===== src/rtl/mem_access_ctrl.sv =====
`default_nettype none
// ============================================================================
// mem_access_ctrl : load/store/fetch sequencer between a request port and a
//                   single-cycle-strobed memory with ack handshake.
// Optional timeout feature: define MEM_TIMEOUT_EN.
// Revision: 1.0
// ============================================================================
module mem_access_ctrl #(
    parameter int DATA_BUS_WIDTH    = 16,
    parameter int ADDRESS_BUS_WIDTH = 16,
    parameter int TIMEOUT_CYCLES    = 15
) (
    input  logic                         clk,
    input  logic                         rst,
    input  logic                         req_valid,
    output logic                         req_ready,
    input  logic                         req_write,
    input  logic                         req_fetch,
    input  logic [ADDRESS_BUS_WIDTH-1:0] req_addr,
    input  logic [DATA_BUS_WIDTH-1:0]    req_wdata,
    output logic [ADDRESS_BUS_WIDTH-1:0] mem_addr,
    output logic [DATA_BUS_WIDTH-1:0]    mem_wdata,
    output logic                         mem_rd,
    output logic                         mem_wr,
    input  logic [DATA_BUS_WIDTH-1:0]    mem_rdata,
    input  logic                         mem_ack,
    output logic                         mar_en,
    output logic                         mdr_en,
    output logic                         ir_en,
    output logic [DATA_BUS_WIDTH-1:0]    rsp_data,
    output logic                         rsp_valid,
    output logic                         rsp_err
);

    if (TIMEOUT_CYCLES < 1 || TIMEOUT_CYCLES > 255) begin : g_timeout_range
        $error("TIMEOUT_CYCLES must be within 1..255");
    end

    typedef enum logic [1:0] {
        IDLE = 2'd0,
        ADDR = 2'd1,
        WAIT = 2'd2,
        DONE = 2'd3
    } state_t;

    state_t                         state_q, state_d;
    logic [ADDRESS_BUS_WIDTH-1:0]   addr_q, addr_d;
    logic [DATA_BUS_WIDTH-1:0]      wdata_q, wdata_d;
    logic [DATA_BUS_WIDTH-1:0]      rdata_q, rdata_d;
    logic                           write_q, write_d;
    logic                           fetch_q, fetch_d;
    logic                           err_flag;

`ifdef MEM_TIMEOUT_EN
    logic [7:0]                     cnt_q, cnt_d;
    logic                           err_q, err_d;
    assign err_flag = err_q;
`else
    assign err_flag = 1'b0;
`endif

    assign mem_addr  = addr_q;
    assign mem_wdata = wdata_q;
    assign rsp_data  = rdata_q;

    always_comb begin
        state_d   = state_q;
        addr_d    = addr_q;
        wdata_d   = wdata_q;
        rdata_d   = rdata_q;
        write_d   = write_q;
        fetch_d   = fetch_q;
        req_ready = 1'b0;
        mem_rd    = 1'b0;
        mem_wr    = 1'b0;
        mar_en    = 1'b0;
        mdr_en    = 1'b0;
        ir_en     = 1'b0;
        rsp_valid = 1'b0;
        rsp_err   = 1'b0;
`ifdef MEM_TIMEOUT_EN
        cnt_d     = cnt_q;
        err_d     = err_q;
`endif
        case (state_q)
            IDLE: begin
                req_ready = 1'b1;
                if (req_valid) begin
                    addr_d  = req_addr;
                    wdata_d = req_wdata;
                    write_d = req_write;
                    fetch_d = req_fetch & ~req_write;
`ifdef MEM_TIMEOUT_EN
                    err_d   = 1'b0;
`endif
                    state_d = ADDR;
                end
            end
            ADDR: begin
                mar_en = 1'b1;
                mem_rd = ~write_q;
                mem_wr = write_q;
`ifdef MEM_TIMEOUT_EN
                cnt_d  = 8'd0;
`endif
                if (mem_ack) begin
                    if (!write_q) rdata_d = mem_rdata;
                    state_d = DONE;
                end else begin
                    state_d = WAIT;
                end
            end
            WAIT: begin
                mem_rd = ~write_q;
                mem_wr = write_q;
                if (mem_ack) begin
                    if (!write_q) rdata_d = mem_rdata;
                    state_d = DONE;
                end
`ifdef MEM_TIMEOUT_EN
                else begin
                    cnt_d = cnt_q + 8'd1;
                    // The cycle whose increment reaches the limit is the last one waited.
                    if (cnt_q == 8'(TIMEOUT_CYCLES - 1)) begin
                        err_d   = 1'b1;
                        state_d = DONE;
                    end
                end
`endif
            end
            DONE: begin
                rsp_valid = 1'b1;
                rsp_err   = err_flag;
                if (!write_q && !err_flag) begin
                    ir_en  = fetch_q;
                    mdr_en = ~fetch_q;
                end
                state_d = IDLE;
            end
            default: state_d = IDLE;
        endcase
    end

    always_ff @(posedge clk) begin
        if (rst) begin
            state_q <= IDLE;
            addr_q  <= '0;
            wdata_q <= '0;
            rdata_q <= '0;
            write_q <= 1'b0;
            fetch_q <= 1'b0;
`ifdef MEM_TIMEOUT_EN
            cnt_q   <= 8'd0;
            err_q   <= 1'b0;
`endif
        end else begin
            state_q <= state_d;
            addr_q  <= addr_d;
            wdata_q <= wdata_d;
            rdata_q <= rdata_d;
            write_q <= write_d;
            fetch_q <= fetch_d;
`ifdef MEM_TIMEOUT_EN
            cnt_q   <= cnt_d;
            err_q   <= err_d;
`endif
        end
    end

endmodule
`default_nettype wire


===== config.mk =====
export PLATFORM = asap7
export DESIGN_NAME = mem_access_ctrl
export DESIGN_NICKNAME = d
export VERILOG_FILES = /design/src/rtl/mem_access_ctrl.sv
export SDC_FILE = /design/constraint.sdc
export NUM_CORES = 1
export LEC_CHECK = 0
export BUFFER_PORTS_ARGS = -buffer_cell BUFx3_ASAP7_75t_R
export CELL_PAD_IN_SITES_DETAIL_PLACEMENT = 0
export CELL_PAD_IN_SITES_GLOBAL_PLACEMENT = 2
export CORE_UTILIZATION = 28
export CORNER = TC
export DETAILED_ROUTE_END_ITERATION = 16
export PLACE_DENSITY_LB_ADDON = 0.1
export SYNTH_ARGS = -nofsm -noshare
export SYNTH_HDL_FRONTEND = slang
export SYNTH_SLANG_ARGS = --single-unit

===== constraint.sdc =====
# times in ps, capacitances in fF
create_clock -name clk -period 240 [get_ports clk]
set_input_delay 0 -clock clk [delete_from_list [all_inputs] [get_ports clk]]
set_output_delay 0 -clock clk [all_outputs]
set_load 1 [all_outputs]

==> results of run 1 <==
## final cells by class
type	count	area, sq um
tie	1	0.04374
tap	76	2.216
inverter	54	2.362
fill	625	54.21
clock buffer	8	0.6269
sequential	52	15.16
multi-input combinational	115	11.75
timing repair buffer	255	20.56
## per-stage QoR
stage               hold slack [ps]  power (W)  setup slack, ps  utilization (%)
floorplan                    -5.291  0.0004970            23.17                -
finish                        3.100  0.0007519            3.756            49.30
global placement              15.90  0.0005915            29.60            39.23
CTS                          -35.56  0.0007425            5.857            46.70
global route                 0.2194  0.0007817           0.4572            49.30
detailed placement            16.10  0.0005915            26.13            39.23
## kinds of logic after synthesis
| group | Yosys count | share of synthesized area [%] |
|---|---|---|
| buf+inv | 71 | 12.20 |
| simple gates | 63 | 18.38 |
| flops | 52 | 49.38 |
| compound gates | 51 | 19.33 |
| xor+xnor | 1 | 0.5698 |
| other cells | 1 | 0.1425 |
## worst max path at each step
stage | from | slack (ps) | end
finish | state_q[0] | 4 | mem_addr[14]
global route | state_q[0] | 0.5 | mem_addr[12]
CTS | state_q[0] | 6 | mem_addr[4]
detailed placement | state_q[0] | 26 | mem_addr[10]
global placement | state_q[0] | 30 | mem_addr[8]
floorplan | state_q[0] | 23 | mem_addr[10]
## power groups by stage
stage / Sequential (W) / Combinational, W / Clock, W
finish: 0.000337 / 0.000298 / 0.000116
global route: 0.000340 / 0.000315 / 0.000127
CTS: 0.000337 / 0.000285 / 0.000120
detailed placement: 0.000349 / 0.000242 / 0
global placement: 0.000350 / 0.000242 / 0
floorplan: 0.000350 / 0.000147 / 0
## cells in the final DEF, fill, tap and decap left out
cell,n
BUFx2,143
NOR2x1,5
BUFx10,1
NOR2x2,1
NAND3x1,1
BUFx4f,1
OA211x2,49
DFFHQNx1,52
TIELOx1,1
OA21x2,1
NAND2x1,35
AND3x1,2
INVx1,54
BUFx3,116
BUFx6f,2
XNOR2x1,1
OR3x1,17
AOI21x1,1
AND2x2,2
## timing repair
| action | 4_1_cts | 5_1_grt |
|---|---|---|
| setup buffers | 0 | 2 |
| endpoints found under the hold margin | 52 | 19 |
| endpoints found under the setup margin | 0 | 13 |
| hold buffers | 101 | 35 |
| gates resized for setup | 0 | 2 |
## routing by layer
layer | part of all wire (%) | up-vias | track usage (%)
M4 | 11 | 55 | 3.455
M6 | 0 | 0 | 0
M3 | 44 | 150 | 10.92
M5 | 6.2 | 0 | 2.409
M2 | 39 | 1474 | 11.91
M7 | 0 | - | 0
M1 | - | 1251 | -
## flip-flops by register name (all words and copies together) (netlist names)
name	cells
fetch_q	1
mem_addr	16
mem_wdata	16
rsp_data	16
state_q	2
write_q	1
## worst min-delay path, stage by stage
cell and delay, ps:
BUFx2 13, BUFx3 14, OR3x1 12, OA211x2 22
==> results.yml, run 1 <==
run_status:
  outcome: "finished clean"
floorplanning:
  die-height_microns: 12.47
  core.rowCount: 38
  dieArea_sq_um: 155.5
  core_area_sq_um: 106.9
  initial_utilization_pct: 28.72
  fp.dieW_microns: 12.47
  io_pins: 110
detailed_routing:
  m4_length_microns: 82
  drtIter0Drc: 37
  wl_m2_microns: 297
  vias_per_cell: 5.223
  vias: 2930
  wl_per_cell_microns: 1.355
  antenna_left: 0
  drt_wl_total_microns: 760
  detail_route.first_pass.iterations: 2
  wl_m3_microns: 332
  drc: 0
pwr:
  p_int_w: 0.0005325
  powerDensity_nw_per_um2: 14260
  seqPwrFrac_pct: 44.8
  irDropWorstVdd_mv: 4.826
  p_sw_share_pct: 29.17
  power_leakage_nw: 49.74
  comb_power_share_pct: 39.7
  p_clk_share_pct: 15.5
  power_switching_w: 0.0002193
setup_path:
  crit_family: "buffers and inverters"
  r2r_slack_ps: 4
  worstReg2RegEnd: "mem_addr[14]"
  crit_arrival_ps: 295
  crit_type: "reg -> reg"
  path_buf_inv: 3
  required_ps: 299
  crit_chain: "BUFx3, NAND3x1, BUFx10, NAND2x1, OA211x2, BUFx2"
  crit_slowest_cell: "DFFHQNx1"
  cp_num_cells: 6
  reg2reg_depth: 6
  end_kind: "flip-flop"
  reg2reg_from: "state_q[0]"
  start_kind: "flip-flop"
  path_max_fanout: 42
  slowest_delay_ps: 67
placement:
  routabilityCongestion: 0.5247
  place_area_sq_um: 41.95
  dp_hpwl_microns: 511.5
  dp.cells: 415
  portBuffers: 108
synthesis:
  syn_avg_cell_area_sq_um: 0.1285
  synth_area_leaders: "DFFHQNx1 (49%), OA211x2 (19%), NAND2x1 (10%), INVx1 (7.7%), OR3x1 (4.8%)"
  yosys-top-cells-count: "INVx1 (54), DFFHQNx1 (52), OA211x2 (49)"
  synth_seq_area_share_pct: 49.38
  yosysWarnings: 1
  synth.net_count: 293
  synth-seq-cells: 52
  synth_top_cell_by_area: "DFFHQNx1"
  async_flop_share_pct: 0
  synth_most_common_cell: "INVx1"
  yosysUniqueCellTypes: 17
  syn_area_sq_um: 30.71
  synth_top_area_share_pct: 49.38
  syn_inst: 239
  synth_flop_cell: "DFFHQNx1"
job:
  maxCapViolations: 0
cells_and_area:
  diodes: 0
  final_area_sq_um: 52.72
  area_growth_pct: 71.70
  fin_nets: 538
  drive_gt1_share_pct: 65.15
  finalNonFillerCells: 561
sta:
  finalCritPeriodShare_pct: 98.43
  slew_violations: 0
  setup_violations: 0
  fin_tns_setup_ps: 0
  rsz0062_at_grt: "false"
  hold_viol_final: 0
  max_freq_mhz: 4233
  tightest_slew_ps: 59.02
  maxSlewHeadroom_pct: 81.56
  finClkSkew_ps: 4.296
  period_needed_ps: 236.2
global_routing:
  grt_overflow: 0
  grt_pass1_wl_microns: 1178
  grt_pass1_vias: 2821
  track_usage_pct: 5.810
  grt_max_degree: 43
worst_hold_path:
  holdPathEnd: "rsp_data[10]"
  hp-class: "in -> reg"
  min-delay-start: "mem_rdata[10]"
  holdPathStages: 4
cts:
  h-tree-depth: 2
  numCtsBuffers: 5
  clock_latency_ps: 56
  cts-root-buf: "BUFx2"
  numClockSinks: 52
  path_clk_slew_ps: 46
  tritoncts: "built"
  clk_path_buf_depth: 2
No activity file was read; power rests on OpenSTA's default activity.
==> run 2, diff against run 1 <==
--- a/config.mk
+++ b/config.mk
@@ -11,7 +11,7 @@
 export CORE_UTILIZATION = 28
 export CORNER = TC
 export DETAILED_ROUTE_END_ITERATION = 16
-export PLACE_DENSITY_LB_ADDON = 0.1
+export PLACE_DENSITY = 0.87
 export SYNTH_ARGS = -nofsm -noshare
 export SYNTH_HDL_FRONTEND = slang
 export SYNTH_SLANG_ARGS = --single-unit
==> results.yml, run 2 (synthesized netlist as in run 1, its figures left out) <==
setup_path:
  crit_type: "reg -> reg"
  required_ps: 298
  end_kind: "flip-flop"
  crit_arrival_ps: 297
  path_max_fanout: 34
  start_kind: "flip-flop"
run_status:
  outcome: "finished clean"
placement:
  portBuffers: 108
  routabilityCongestion: 0.5227
  place_area_sq_um: 42.09
  dp_hpwl_microns: 527.5
global_routing:
  grt_pass1_vias: 2852
  grt_overflow: 0
  grt_pass1_wl_microns: 1229
  grt_max_degree: 35
  track_usage_pct: 6.042
pwr:
  comb_power_share_pct: 39.0
  power_leakage_nw: 49.02
  power_switching_w: 0.0002154
  seqPwrFrac_pct: 45.1
  p_sw_share_pct: 28.79
  p_clk_share_pct: 15.9
  p_int_w: 0.0005327
  irDropWorstVdd_mv: 4.571
  powerDensity_nw_per_um2: 14340
floorplanning:
  fp.dieW_microns: 12.47
  core.rowCount: 38
  io_pins: 110
  core_area_sq_um: 106.9
  die-height_microns: 12.47
  dieArea_sq_um: 155.5
  initial_utilization_pct: 28.72
cts:
  tritoncts: "built"
  path_clk_slew_ps: 45
  numCtsBuffers: 5
  cts-root-buf: "BUFx2"
  clock_latency_ps: 55
  cts.repair.resized: 0
  clk_path_buf_depth: 2
  numClockSinks: 52
  h-tree-depth: 2
sta:
  tightest_slew_ps: 65.19
  setup_violations: 0
  period_needed_ps: 238.3
  rsz0062_at_grt: "false"
  maxSlewHeadroom_pct: 79.63
  hold_viol_final: 0
  fin_tns_setup_ps: 0
  max_freq_mhz: 4197
  finalCritPeriodShare_pct: 99.28
  slew_violations: 0
  finClkSkew_ps: 4.948
detailed_routing:
  wl_per_cell_microns: 1.415
  drc: 0
  antenna_left: 0
  drt_wl_total_microns: 781
  drtIter0Drc: 45
  detail_route.first_pass.iterations: 3
  vias: 2884
  vias_per_cell: 5.225
cells_and_area:
  most-common-layout-cells: "BUFx2 (133), BUFx3 (116), INVx1 (54)"
  area_growth_pct: 69.90
  final_common_cell: "BUFx2"
  drive_gt1_share_pct: 64.50
  diodes: 0
  fin_nets: 530
  final_area_sq_um: 52.17
  filler_cell_count: 573
worst_hold_path:
  hp-class: "in -> reg"
job:
  maxCapViolations: 0
==> run 2: worst paths after layout <==
kind              slack [ps]    startpoint           end  depth (start not counted)
setup / recovery           2    state_q[0]  mem_wdata[0]                          6
hold / removal             3  mem_rdata[8]   rsp_data[8]                          4
setup reg to reg           2    state_q[0]  mem_wdata[0]                          6
hold reg to reg           75  rsp_data[14]  rsp_data[14]                          2
==> run 2: stage by stage <==
step           instances  utilization (%)   power, W  worst slack (ps)  hold WS (ps)
3_3_place_gp         416            39.36  0.0005921             30.84         16.37
3_5_place_dp         416            39.36  0.0005934             29.43         17.39
2_1_floorplan        239                -  0.0004970             23.17        -5.291
6_report             552            48.79  0.0007482             1.738         3.180
5_1_grt              552            48.79  0.0007778            0.4944        0.3689
4_1_cts              524            46.85  0.0007420             6.484        -17.82
==> run 2: layer usage <==
metal / vias to the layer above / track usage [%] / share of wire [%] / routed length [microns]
M3: 156 / 11.08 / 43 / 335
M6: 0 / 0 / 0 / 0
M4: 51 / 3.560 / 12 / 94
M7: - / 0 / 0 / 0
M2: 1443 / 12.92 / 39 / 302
M1: 1234 / - / - / -
M5: 0 / 2.328 / 6.3 / 49
==> run 2: final cells by class <==
type                       instances  area [sq um]  share of cell area [%]
clock buffer                       7        0.6415                   1.230
inverter                          54         2.362                   4.528
sequential                        52         15.16                   29.07
multi-input combinational        115         11.75                   22.53
tie                                1       0.04374                 0.08385
tap                               76         2.216                   4.248
timing repair buffer             247         19.99                   38.32
==> run 2: power groups by stage <==
stage | clock [W] | sequential (W) | combinational (W)
after floorplan | 0 | 0.000350 | 0.000147
after global placement | 0 | 0.000350 | 0.000242
after detailed placement | 0 | 0.000350 | 0.000244
after CTS | 0.000123 | 0.000338 | 0.000281
after global routing | 0.000130 | 0.000340 | 0.000308
final | 0.000119 | 0.000338 | 0.000292
==> run 2: what timing repair did <==
item / in CTS / in global routing
hold buffers: 101 / 26
hold endpoints to repair: 52 / 23
setup buffers: 0 / 2
setup endpoints to repair: 0 / 2
==> run 2: critical path: stages, from the launching register on <==
cell	delay, ps
DFFHQNx1	67
BUFx3	29
NAND3x1	25
BUFx6f	38
NAND2x1	14
OA211x2	37
BUFx2	20
==> run 3, diff against run 2 <==
==> config.mk (replaced) <==
export PLATFORM = asap7
export DESIGN_NAME = mem_access_ctrl
export DESIGN_NICKNAME = d
export VERILOG_FILES = /design/src/rtl/mem_access_ctrl.sv
export SDC_FILE = /design/constraint.sdc
export NUM_CORES = 1
export LEC_CHECK = 0
export CELL_PAD_IN_SITES_DETAIL_PLACEMENT = 0
export CELL_PAD_IN_SITES_GLOBAL_PLACEMENT = 2
export CORE_UTILIZATION = 36
export CORNER = TC
export DETAILED_ROUTE_END_ITERATION = 16
export DONT_BUFFER_PORTS = 1
export GPL_TIMING_DRIVEN = 0
export PLACE_DENSITY = 0.77
export SYNTH_ARGS = -nofsm -noshare
export SYNTH_HDL_FRONTEND = slang
export SYNTH_SLANG_ARGS = --single-unit
==> results.yml, run 3 (synthesized netlist as in run 1, its figures left out) <==
run_status:
  outcome: "finished clean"
cells_and_area:
  final_area_sq_um: 46.34
  drive_gt1_share_pct: 61.18
  fin_nets: 478
  diodes: 0
  final_common_cell: "BUFx2"
  area_growth_pct: 50.90
  most-common-layout-cells: "BUFx2 (194), INVx1 (54), OA211x2 (49), DFFHQNx1 (49), NAND2x1 (34)"
  filler_cell_count: 430
sta:
  rsz0062_at_grt: "true"
  period_needed_ps: 235.2
  tightest_slew_ps: 52.19
  setup_violations: 0
  hold_viol_final: 0
  slew_violations: 0
  holdWs_ps: 2.961
  finClkSkew_ps: 5.389
  maxSlewHeadroom_pct: 83.69
  finalCritPeriodShare_pct: 98.00
  max_freq_mhz: 4252
placement:
  routabilityCongestion: 0.5337
  dp_hpwl_microns: 489.8
  portBuffers: 0
  place_area_sq_um: 32.63
cts:
  clock_latency_ps: 57
  tritoncts: "built"
  cts_setup_buffers: 0
  clk_path_buf_depth: 2
  h-tree-depth: 2
  path_clk_slew_ps: 44
  cts-root-buf: "BUFx2"
  numCtsBuffers: 5
  numClockSinks: 52
detailed_routing:
  vias: 2806
  m4_length_microns: 95
  wl_per_cell_microns: 1.646
  drt_wl_total_microns: 808
  vias_per_cell: 5.715
  drtIter0Drc: 68
  detail_route.first_pass.iterations: 4
  antenna_left: 0
  wl_m3_microns: 381
  drc: 0
  wl_m2_microns: 273
setup_path:
  crit_arrival_ps: 295
  crit_type: "reg -> reg"
  required_ps: 300
  crit_family: "flip-flops"
  start_kind: "flip-flop"
  reg2reg_from: "state_q[0]"
  crit_slowest_cell: "DFFHQNx2"
  slowest_delay_ps: 82
  path_buf_inv: 2
  path_max_fanout: 10
  crit_chain: "XNOR2x1, BUFx3, OR3x1, BUFx2, OA211x2"
  end_kind: "flip-flop"
  critical_path.startpoint: "state_q[0]"
pwr:
  comb_power_share_pct: 33.0
  power_leakage_nw: 39.15
  power_switching_w: 0.0002089
  irDropWorstVdd_mv: 3.270
  powerDensity_nw_per_um2: 14700
  p_clk_share_pct: 16.8
  seqPwrFrac_pct: 50.2
  p_sw_share_pct: 30.66
  p_int_w: 0.0004724
floorplanning:
  initial_utilization_pct: 37.54
  dieArea_sq_um: 126.2
  fp.dieW_microns: 11.24
  core.rowCount: 33
  io_pins: 110
  core_area_sq_um: 81.79
  die-height_microns: 11.24
worst_hold_path:
  hp-class: "in -> reg"
  min-delay-start: "req_wdata[3]"
job:
  maxCapViolations: 0
global_routing:
  grt_overflow: 0
  grt_pass1_vias: 2472
  track_usage_pct: 6.983
  grt_pass1_wl_microns: 1125
  grt_max_degree: 15
[run 3: what timing repair did]
action | CTS | global route
endpoints found under the hold margin | 52 | 36
resized for setup | 1 | 3
hold buffers | 101 | 77
pin swaps | 0 | 0
endpoints found under the setup margin | 2 | 20
[run 3: area by class of cell]
| class | instances | area, sq um | share of cell area [%] |
|---|---|---|---|
| Tie cell | 1 | 0.04374 | 0.09440 |
| Tap cell | 66 | 1.925 | 4.154 |
| Inverter | 54 | 2.362 | 5.098 |
| Clock buffer | 8 | 0.6269 | 1.353 |
| Buffer | 17 | 1.385 | 2.989 |
| Timing Repair Buffer | 178 | 12.98 | 28.01 |
| Sequential cell | 52 | 15.21 | 32.82 |
| Multi-Input combinational cell | 115 | 11.81 | 25.49 |
[run 3: worst paths after layout]
check                               endpoint  slack [ps]  depth (start not counted)
worst max-delay path             rsp_data[9]           5                          5
worst min-delay path            mem_wdata[3]           3                          4
worst min register to register       fetch_q          72                          3
worst max register to register   rsp_data[9]           5                          5
[run 3: through the flow]
stage	utilization [%]	setup TNS (ps)	worst slack, ps	power (W)	cells
finish	56.65	0	4.798	0.0006814	491
floorplan	-	0	23.17	0.0004970	239
detailed placement	39.89	0	3.438	0.0005175	305
global placement	39.89	0	4.890	0.0005178	305
CTS	49.73	0	0.4877	0.0006611	414
global route	56.65	-40.87	-4.655	0.0007045	491
[run 3: worst register-to-register path, stage delays in order (launching register included)]
cell	delay [ps]
DFFHQNx2	82
XNOR2x1	38
BUFx3	34
OR3x1	34
BUFx2	19
OA211x2	34
[run 3: power groups by stage]
| stage | Combinational (W) | Sequential [W] | Clock [W] |
|---|---|---|---|
| floorplan | 0.000147 | 0.000350 | 0 |
| global placement | 0.000165 | 0.000352 | 0 |
| detailed placement | 0.000165 | 0.000352 | 0 |
| CTS | 0.000202 | 0.000341 | 0.000118 |
| global route | 0.000238 | 0.000345 | 0.000122 |
| finish | 0.000225 | 0.000342 | 0.000114 |
[run 3: layer usage]
layer / track usage (%) / vias up
M1: - / 1131
M2: 13.13 / 1395
M3: 13.78 / 210
M4: 4.325 / 66
M5: 3.150 / 2
M6: 0 / 2
M7: 0 / -
